File: config.mk
export PLATFORM = asap7
export DESIGN_NAME = timer
export DESIGN_NICKNAME = d
export VERILOG_FILES = /design/src/rtl/timer.sv
export SDC_FILE = /design/constraint.sdc
export NUM_CORES = 1
export LEC_CHECK = 0
export ABC_AREA = 1
export CORE_MARGIN = 1.2
export CORE_UTILIZATION = 60
export CORNER = BC
export CTS_BUF_LIST = BUFx8_ASAP7_75t_R BUFx16f_ASAP7_75t_R
export DETAILED_ROUTE_END_ITERATION = 16
export DONT_BUFFER_PORTS = 1
export PLACE_DENSITY = 0.8
export REMOVE_ABC_BUFFERS = 1
export SYNTH_ARGS = -nofsm -noshare
export SYNTH_HDL_FRONTEND = slang
export SYNTH_SLANG_ARGS = --single-unit
File: constraint.sdc
# times in ps, capacitances in fF
create_clock -name clk -period 230 [get_ports clk]
set_clock_uncertainty 10 [all_clocks]
set_input_delay 34.5 -clock clk [delete_from_list [all_inputs] [get_ports clk]]
set_output_delay 34.5 -clock clk [all_outputs]
set_load 3 [all_outputs]
File: src/rtl/timer.sv
// ---------------------------------------------------------------------------
// timer
//
// Programmable terminal-count timer. A WIDTH-bit down-counter decrements by
// one on every clock where count_en is high. When an enabled clock finds the
// counter at zero, the counter reloads from load_value and a single-cycle
// pulse is registered on out. The output period is therefore load_value+1
// enabled cycles. out is a plain pulse; any blink or duty-cycle shaping is
// done downstream.
//
// Ports
//   clk         in   1      single clock, all state changes on rising edge
//   reset       in   1      synchronous, active-low; reloads the counter from
//                           load_value and clears out, regardless of count_en
//   load_value  in   WIDTH  reload value, sampled only at reset and at reload
//   count_en    in   1      level-sensitive count enable, one step per clock
//   out         out  1      registered terminal-count pulse, one cycle wide
//
// Handshake
//   There is no valid/ready pair. count_en is a plain level qualifier: every
//   rising clk with count_en=1 is one count step, with no edge detection.
//   out is valid on every cycle after the first reset edge and is high for
//   exactly the cycle following the enabled edge that found cnt==0.
//
// Timing
//   out is driven straight from a flop; there is no combinational path from
//   any input to out.
//
// State
//   cnt and out are the only state. Neither has a power-on value; both are
//   undefined until the first rising clk with reset=0.
// ---------------------------------------------------------------------------
module timer #(
    parameter int WIDTH = 9
) (
    input  logic             clk,
    input  logic             reset,
    input  logic [WIDTH-1:0] load_value,
    input  logic             count_en,
    output logic             out
);

    // Down-counter holding the number of enabled cycles still to go before
    // the next terminal count.
    logic [WIDTH-1:0] cnt;

    // Terminal count: the counter has run down and the next enabled edge
    // reloads instead of decrementing, so the counter never wraps below 0.
    logic cnt_zero;
    assign cnt_zero = (cnt == '0);

    // Next-state decode kept separate from the flops so the step/reload
    // decision is visible as named signals.
    logic             do_step;
    logic             do_reload;
    logic [WIDTH-1:0] cnt_next;
    logic             out_next;

    always_comb begin
        do_step   = count_en;
        do_reload = count_en && cnt_zero;
        cnt_next  = cnt;
        out_next  = 1'b0;
        if (do_reload) begin
            // load_value is only sampled here (and at reset), so a change
            // mid-count takes effect at the start of the next period.
            cnt_next = load_value;
            out_next = 1'b1;
        end else if (do_step) begin
            cnt_next = cnt - 1'b1;
        end
    end

    // Reset has priority over counting: a period in progress is abandoned
    // without a pulse and counting restarts from a fresh load_value.
    always_ff @(posedge clk) begin
        if (!reset) begin
            cnt <= load_value;
            out <= 1'b0;
        end else begin
            cnt <= cnt_next;
            out <= out_next;
        end
    end

endmodule

== Yosys cells after proc, flatten, opt, wreduce, memory -nomap -nowiden ==
Cells that the tools add are included.
Cells by class
  add/sub/neg operators: 1
  equal/unequal tests: 1
  multiplexer cells: 4
  reduce and logical (&&, ||, !) cells: 2
Operator list (number)
  two-way mux 9 bit: 3
  logical NOT 9 bit: 1
  subtractor 9 x 1 -> 9 bit, second input constant: 1
  != test 3 x 1 -> 1 bit, second input constant: 1
  logical AND 1 bit: 1
  two-way mux 1 bit: 1
Word-level totals
  flip-flop bits (word level): 10
  bits of input ports: 12
  output and inout bits: 1

== Logic depth before layout (Yosys ltp) ==
Gate-level depths: netlist of run 1.
  word-level depth: 4
  mapped depth: 8
  gate-level depth less buffers: 7

== Worst setup path after synthesis of run 1 ==
No wires, ideal clock.
  path kind: register to register
  start point: reg cnt[0]
  end point: reg cnt[3]
  library setup time: 15.3 ps
  arrival time: 164.9 ps
  required time: 204.7 ps
  path slack: 39.8 ps
  cell stages (with the launch flop): 9
  buffers on the path: 1
  clock period less this slack: 190.2 ps
  path through: DFFHQNx1 > NAND2x2 > NOR2x2 > NAND2x2 > OAI21x1 > BUFx6f > OAI21x1 > NAND2x1 > NAND2x2
Between the ends
  cells in the longest elaborated chain, start to end: 4
  elaborated cells on any way between the ends: 7
  classes of those cells: add/sub: 1; eq/ne: 1; mux: 3; reduce/logical: 2
RTL lines
  start, declared: line 45  | logic [WIDTH-1:0] cnt;
  start signal, assigned: line 78  | cnt <= load_value;
  start signal, assigned: line 81  | cnt <= cnt_next;
  subtractor 9 x 1 -> 9 bit / logical NOT 9 bit (equally long branches): line 70, 50
  two-way mux 9 bit / logical AND 1 bit (equally long branches): line 69, 61
  two-way mux 9 bit: line 64  | if (do_reload) begin
  two-way mux 9 bit: line 77  | if (!reset) begin
Parallel ways exist; a longest one is shown, timed or not. The select of a mux whose other input is x is not followed.
A chain may end at the register's enable or synchronous reset.

== Final worst setup path of run 1 ==
  start point: reg cnt[0]
  end point: reg cnt[5]
The elaborated chain is that of the path after synthesis.

==> run_results.csv, run 1 <==
group,metric,value,unit
setup_path,crit_arrival,215,ps
floorplanning,die-area,44.9,sq um
yosys,yosysSeqAreaShare,26.2,%
setup_path,crit_start,"cnt[0]",
yosys,yosys_warnings,1,
yosys,ys_top_cells_by_area,"DFFHQNx1 26%, OAI21x1 17%, NAND2x1 11%",
outcome,status,"complete, but fails checks",
final_layout,fin_cells,133,
final_layout,drive_above_1_share,30.1,%
clock_tree,cts_made_buffers,3,
final_layout,seq_area,2.92,sq um
detailed_routing,wl_per_cell,1.29,um
global_routing,grt_pass1_wl,314,um
yosys,synthFlopType,"DFFHQNx1",
sta,holdWs,-0.322,ps
worst_hold_path,hold_start,"count_en",
sta,setup-tns-final,0,ps
clock_tree,clock_path_buffers,2,
detailed_routing,via_count,716,
place,io_buffers,0,
floorplanning,io_pins,13,
detailed_routing,drc,0,
clock_tree,clock-sinks,10,
place,hpwl,129,um
yosys,syn_area,11.1,sq um
floorplanning,rows,15,
detailed_routing,finalWirelength,171,um
sta,setup_viol,0,
sta,min_period,202,ps
floorplanning,die_h,6.70,um
detailed_routing,first_pass_iters,2,
sta,slew_violations,0,
pwr,power_leakage,0.00754,uW
final_layout,nets,116,
setup_path,crit_path_max_fanout,7,
worst_hold_path,hold_class,"in -> reg",
yosys,synth_cell_types,18,
yosys,synthCells,92,
setup_path,cp.required,244,ps
pwr,cellPowerDensity,22000,nW/um^2
global_routing,overflow,0,
yosys,synth_top_area_cell,"DFFHQNx1",
clock_tree,clock_latency,32,ps
sta,max_clock_freq,4.96,GHz
place,dp.cells,121,
detailed_routing,viasPerCell,5.38,
detailed_routing,ant_nets,0,
final_layout,area_growth,17.3,%
sta,finalCritPeriodShare,87.6,%
yosys,synth-seq-cells,10,
global_routing,grt_pass1_vias,753,
pwr,ir_drop,6.68,mV
place,gp_congestion,0.480,
sta,final_hold_viol_count,1,
yosys,yosysMostFrequentCell,"OAI21x1",
sta,relSlewSlack,79.3,%
setup_path,start_kind,"flop",
global_routing,gr-usage-all-layers,5.73,%
final_layout,fillers,86,
sta,rsz0062_at_grt,"false",
outcome,failed_checks,"hold timing",
detailed_routing,drt_iter0_drc,11,
floorplanning,core_area,17.1,sq um
yosys,synthArstFlopShare,0,%
floorplanning,initial_core_util,65.1,%
setup_path,worstReg2RegStart,"cnt[0]",
clock_tree,cts_setup_buffers,0,
sta,worstMarginPinSlew,66.4,ps
clock_tree,cts_root_buffer,"BUFx8",
clock_tree,cts.htree.levels,1,
setup_path,crit_type,"reg -> reg",
final_layout,insertedDiodeCount,0,
clock_tree,cts_resized,0,
floorplanning,die_w,6.70,um
final_layout,multi_input_area,7.06,sq um
setup_path,cp-end-kind,"flop",
clock_tree,cts_tree,"built",
yosys,synth_area_per_cell,0.121,sq um
yosys,ys_top_cells_by_count,"16 x OAI21x1, 14 x INVx1, 14 x NAND2x1",
global_routing,grt_max_degree,15,
yosys,synth_top_area_share,26.2,%
flow_run,drv_cap,0,
clock_tree,clk_pin_slew,9,ps
==> sequential cells by signal, summed over array words and instances, names as in the netlist <==
name / cells
out: 1
cnt: 9
==> path summary, 6_finish.rpt <==
path | end | slack, ps | depth (start not counted)
setup / recovery | cnt[5] | 28 | 8
hold / removal | cnt[8] | -0.3 | 2
setup reg to reg | cnt[5] | 28 | 8
hold reg to reg | cnt[7] | 41 | 3
==> area by class of cell <==
class | instances | share of cell area, %
multi-input combinational | 63 | 54.1
timing repair buffer | 10 | 5.82
sequential | 10 | 22.4
tap | 30 | 6.71
clock buffer | 4 | 5.37
inverter | 16 | 5.59
==> cell usage in the layout (no fill, tap or decap), drive strengths merged <==
master and n:
NAND2 19, NOR2 8, XNOR2 1, BUF 14, AND2 3, DFFHQN 10, XOR2 3, AO21 1
OR2 1, INV 16, OAI21 16, AND4 1, AOI21 9, NAND3 1
==> metal layers <==
layer	GRT usage (%)	vias up	share of wire [%]	wire (um)
M7	0	-	0	0
M6	0	0	0	0
M5	2.30	0	2.9	5
M4	3.39	9	13	22
M3	10.3	35	45	77
M2	12.3	365	38	65
M1	-	307	-	-
==> worst max-delay path: stages (launching register included) <==
cell      delay [ps]
DFFHQNx1          49
NAND2x2           21
NOR2x2            20
NAND2x2           16
OAI21x1           18
BUFx3             24
OAI21x1           11
NAND2x1           11
NAND2x2           10
==> report_power, final <==
group          switching [uW]  internal, uW  leakage (uW)  total [uW]
combinational            47.4          37.8       0.00539        85.2
clock                    28.1          78.2      0.000609         106
sequential               12.6          82.9       0.00155        95.5
==> kinds of logic (layout without fill, tap and decap cells) <==
family | Yosys count | in the layout | synth area share [%]
xor+xnor | 4 | 4 | 5.77
buf+inv | 19 | 30 | 10.2
simple gates | 33 | 33 | 30.7
flops | 10 | 10 | 26.2
compound gates | 26 | 26 | 27.0
==> through the flow <==
stage	utilization (%)	worst slack [ps]	hold WS [ps]	power [uW]	cell area, sq um
6_report	76.4	28.5	-0.322	287	13.0
5_1_grt	76.4	18.1	0.428	295	13.0
4_1_cts	76.4	27.3	0.245	287	13.0
3_5_place_dp	68.9	24.8	25.7	179	11.8
3_3_place_gp	68.9	28.2	25.7	179	11.8
2_1_floorplan	-	28.8	25.2	173	10.7
==> what timing repair did <==
action / 4_1_cts / 5_1_grt
endpoints found under the hold margin: 7 / 0
hold buffers: 8 / 0
endpoints found under the setup margin: 0 / 0
Power figures use the tool's default switching activity.
==> inputs of run 2 (changes only) <==
==> constraint.sdc (replaced) <==
# times in ps, capacitances in fF
create_clock -name clk -period 230 [get_ports clk]
set_clock_uncertainty 10 [all_clocks]
set_input_delay 11.5 -clock clk [delete_from_list [all_inputs] [get_ports clk]]
set_output_delay 11.5 -clock clk [all_outputs]
set_load 3 [all_outputs]
==> run_results.csv, run 2 (synthesis results as in run 1) <==
group,metric,value,unit
place,io_buffers,0,
setup_path,cp_common_cell,"NAND2x2",
floorplanning,die_w,6.70,um
setup_path,cp-end-kind,"flop",
floorplanning,die-area,44.9,sq um
setup_path,crit_buf_inv,2,
sta,slew_violations,0,
final_layout,regMostFlops,"cnt",
detailed_routing,drc,0,
pwr,ir_drop,6.82,mV
sta,worstMarginPinSlew,65.3,ps
detailed_routing,m3_length,92,um
floorplanning,core_area,17.1,sq um
final_layout,largestRegisters,"cnt (9), out (1)",
sta,relSlewSlack,79.6,%
detailed_routing,via_count,822,
setup_path,cp.required,244,ps
outcome,status,"finished clean",
global_routing,gr-usage-all-layers,6.52,%
detailed_routing,finalWirelength,196,um
setup_path,worst_path_max_delay_cell,"DFFHQNx1",
floorplanning,die_h,6.70,um
floorplanning,io_pins,13,
sta,max_clock_freq,4.59,GHz
setup_path,crit_type,"reg -> reg",
pwr,power_leakage,0.00844,uW
clock_tree,cts_root_buffer,"BUFx8",
final_layout,drive_above_1_share,41.5,%
sta,finalCritPeriodShare,94.7,%
flow_run,drv_cap,0,
setup_path,crit_path_max_fanout,7,
clock_tree,cts_setup_buffers,0,
clock_tree,cts_tree,"built",
detailed_routing,first_pass_iters,2,
detailed_routing,ant_nets,0,
global_routing,grt_pass1_wl,356,um
sta,rsz0062_at_grt,"false",
detailed_routing,viasPerCell,5.37,
clock_tree,cts_hold_buf,28,
floorplanning,initial_core_util,65.1,%
setup_path,worstPathCellList,"NAND2x2 > NOR2x2 > NAND2x2 > OAI21x1 > BUFx3 > NOR2x1 > OAI21x1 > BUFx2 > NAND2x2",
floorplanning,rows,15,
setup_path,crit_arrival,232,ps
global_routing,grt_max_degree,15,
place,hpwl,129,um
global_routing,grt_pass1_vias,835,
clock_tree,clock_latency,32,ps
pwr,cellPowerDensity,20900,nW/um^2
detailed_routing,drt_iter0_drc,10,
setup_path,start_kind,"flop",
final_layout,area_growth,30.4,%
detailed_routing,routed-wl-m4,18,um
sta,holdWs,2.07,ps
setup_path,crit_family,"simple AND/OR/NAND/NOR gates",
clock_tree,cts.htree.levels,1,
final_layout,largest_reg_flops,9,
place,place_area,11.8,sq um
detailed_routing,wl_m2,79,um
sta,setup_viol,0,
detailed_routing,wl_per_cell,1.28,um
clock_tree,clk_pin_slew,9,ps
worst_hold_path,hold_class,"in -> reg",
final_layout,insertedDiodeCount,0,
clock_tree,cts_resized,0,
final_layout,design_area,14.5,sq um
final_layout,nets,136,
setup_path,cpPeakStageDelay,50,ps
global_routing,overflow,0,
sta,min_period,218,ps
clock_tree,clock_path_buffers,2,
sta,setup-tns-final,0,ps
clock_tree,clock-sinks,10,
detailed_routing,routed.top_layer,"M5",
place,gp_congestion,0.480,
clock_tree,cts_made_buffers,3,
final_layout,final_common_cell,"BUFx2",
sta,final_hold_viol_count,0,
final_layout,final_cell_mix,"28 x BUFx2, 16 x OAI21x1, 14 x INVx1, 14 x NAND2x1, 10 x DFFHQNx1",
## run 2: changes by cell type in the layout (fill, tap and decap cells not counted), sizes merged
cell	delta
BUF	+20
## run 2: through the flow
| stage | std cells | util, % | power, uW | setup slack [ps] |
|---|---|---|---|---|
| floorplan | 89 | - | 173 | 28.8 |
| global placement | 121 | 68.9 | 179 | 28.2 |
| detailed placement | 121 | 68.9 | 179 | 24.8 |
| CTS | 153 | 85.0 | 302 | 16.9 |
| global route | 153 | 85.0 | 313 | 5.88 |
| finish | 153 | 85.0 | 303 | 12.1 |
## run 2: cell type report
class,count,area [sq um]
Inverter,16,0.729
Fill cell,69,2.57
Sequential cell,10,2.92
Multi-Input combinational cell,63,7.06
Tap cell,30,0.875
Clock buffer,4,0.700
Timing Repair Buffer,30,2.22
## run 2: worst paths after layout
kind               start  endpoint  slack, ps  cells past startpoint
setup reg to reg  cnt[0]    cnt[5]         12                      9
setup / recovery  cnt[0]    cnt[5]         12                      9
hold reg to reg   cnt[7]    cnt[7]         41                      3
hold / removal     reset    cnt[3]          2                      4
## run 2: report_power, final
group	leakage, uW	switching, uW	internal, uW	total (uW)
Sequential	0.00155	12.8	83.0	95.8
Clock	0.000609	27.1	78.2	105
Combinational	0.00628	53.6	48.5	102
## run 2: worst register-to-register path, stage delays in order, from the launching register on
cell,delay [ps]
DFFHQNx1,50
NAND2x2,22
NOR2x2,21
NAND2x2,18
OAI21x1,19
BUFx3,25
NOR2x1,12
OAI21x1,8
BUFx2,19
NAND2x2,7
## run 2: layer usage
layer	vias to the layer above	GRT usage, %
M1	347	-
M2	430	13.9
M3	34	12.6
M4	11	3.20
M5	0	2.30
M6	0	0
M7	-	0
==> inputs of run 3 (changes only) <==
Settings changed: CORE_UTILIZATION 60 to 35, PLACE_DENSITY 0.8 to 0.53.
==> run_results.csv, run 3 (synthesis results as in run 1) <==
group,metric,value,unit
outcome,status,"finished clean",
setup_path,start_kind,"flop",
final_layout,final_common_cell,"BUFx2",
sta,relSlewSlack,79.1,%
clock_tree,cts_tree,"built",
setup_path,regToRegSetupSlack,15,ps
flow_run,drv_cap,0,
detailed_routing,wl_per_cell,1.10,um
clock_tree,cts_setup_buffers,0,
sta,slew_violations,0,
global_routing,grt_pass1_wl,330,um
detailed_routing,ant_nets,0,
global_routing,grt_pass1_vias,860,
floorplanning,rows,20,
clock_tree,cts_hold_buf,30,
pwr,power_leakage,0.00864,uW
detailed_routing,finalWirelength,183,um
clock_tree,cts_resized,0,
setup_path,worstReg2RegStart,"cnt[0]",
global_routing,overflow,0,
worst_hold_path,hold_class,"in -> reg",
final_layout,nets,139,
final_layout,design_area,15.0,sq um
setup_path,cp-end-kind,"flop",
pwr,ir_drop,8.42,mV
floorplanning,core_area,30.0,sq um
floorplanning,die_w,8.03,um
sta,max_clock_freq,4.66,GHz
setup_path,crit_arrival,228,ps
setup_path,r2r_end,"cnt[6]",
final_layout,largest_reg_flops,9,
detailed_routing,first_pass_iters,1,
place,gp_congestion,0.449,
final_layout,largestRegisters,"cnt (9), out (1)",
floorplanning,die_h,8.03,um
sta,final.setup.worst_slack,15.5,ps
sta,final_hold_viol_count,0,
clock_tree,cts_made_buffers,3,
place,io_buffers,0,
final_layout,insertedDiodeCount,0,
detailed_routing,via_count,813,
clock_tree,cts.htree.levels,1,
detailed_routing,m3_length,84,um
sta,setup-tns-final,0,ps
detailed_routing,routed-wl-m4,10,um
setup_path,crit_start,"cnt[0]",
global_routing,gr-usage-all-layers,3.80,%
detailed_routing,drc,0,
sta,finalCritPeriodShare,93.3,%
final_layout,drive_above_1_share,42.9,%
floorplanning,io_pins,13,
sta,rsz0062_at_grt,"false",
sta,holdWs,2.53,ps
final_layout,area_growth,35.2,%
final_layout,fillers,184,
setup_path,crit_type,"reg -> reg",
worst_hold_path,hold_depth,3,
floorplanning,die-area,64.5,sq um
place,hpwl,142,um
setup_path,reg2reg_depth,9,
detailed_routing,drt_iter0_drc,0,
sta,worstMarginPinSlew,67.0,ps
clock_tree,clock-sinks,10,
sta,setup_viol,0,
floorplanning,initial_core_util,37.0,%
setup_path,crit_path_max_fanout,6,
pwr,cellPowerDensity,20100,nW/um^2
setup_path,cp.required,244,ps
clock_tree,clk_pin_slew,9,ps
clock_tree,clock_latency,32,ps
final_layout,regMostFlops,"cnt",
detailed_routing,viasPerCell,4.90,
worst_hold_path,hold_start,"reset",
setup_path,crit_path_end,"cnt[6]",
global_routing,grt_max_degree,15,
sta,min_period,215,ps
clock_tree,clock_path_buffers,2,
detailed_routing,wl_m2,80,um
place,pre_cts_slack,33.4,ps
clock_tree,cts_root_buffer,"BUFx8",
place,place_area,12.1,sq um
final_layout,final_cell_mix,"30 x BUFx2, 16 x OAI21x1, 14 x INVx1, 14 x NAND2x1, 10 x DFFHQNx1",
[run 3: changes by cell type in the layout (fill, tap and decap cells not counted)]
cell / delta
BUFx3: +1
BUFx2: +2
[run 3: report_power, final]
part           total, uW  leakage (uW)  internal [uW]  switching, uW
clock network        105      0.000609           78.2           26.7
logic                102       0.00648           50.2           52.1
registers           95.3       0.00155           82.9           12.4
[run 3: per-layer routing]
| metal | vias to the layer above | share of wire (%) | global-route usage (%) |
|---|---|---|---|
| M1 | 353 | - | - |
| M2 | 428 | 44 | 8.16 |
| M3 | 23 | 46 | 7.26 |
| M4 | 9 | 5.5 | 1.61 |
| M5 | 0 | 3.8 | 1.59 |
| M6 | 0 | 0 | 0 |
| M7 | - | 0 | 0 |
[run 3: cell type report]
class	instances	area, sq um	area share, %
multi-input combinational	63	7.06	47.0
sequential	10	2.92	19.4
timing repair buffer	33	2.45	16.3
tap	40	1.17	7.77
inverter	16	0.729	4.85
clock buffer	4	0.700	4.66
[run 3: critical path, cell delays in order, from the launching register on]
cell and delay [ps]:
DFFHQNx1 49, NAND2x2 21, NOR2x2 14, BUFx3 19
AND2x2 19, AOI21x1 22, OAI21x1 10, BUFx2 17
OAI21x1 8, BUFx2 14
[run 3: worst min path at each step]
stage	end	slack [ps]
3_5_place_dp	out	3
5_1_grt	out	3
2_1_floorplan	out	2
6_report	out	3
3_3_place_gp	out	3
4_1_cts	out	2
[run 3: per-stage QoR]
step	util [%]	power (uW)	cells
floorplan	-	173	89
global placement	40.4	180	132
detailed placement	40.4	180	132
CTS	50.0	304	166
global route	50.0	312	166
finish	50.0	303	166
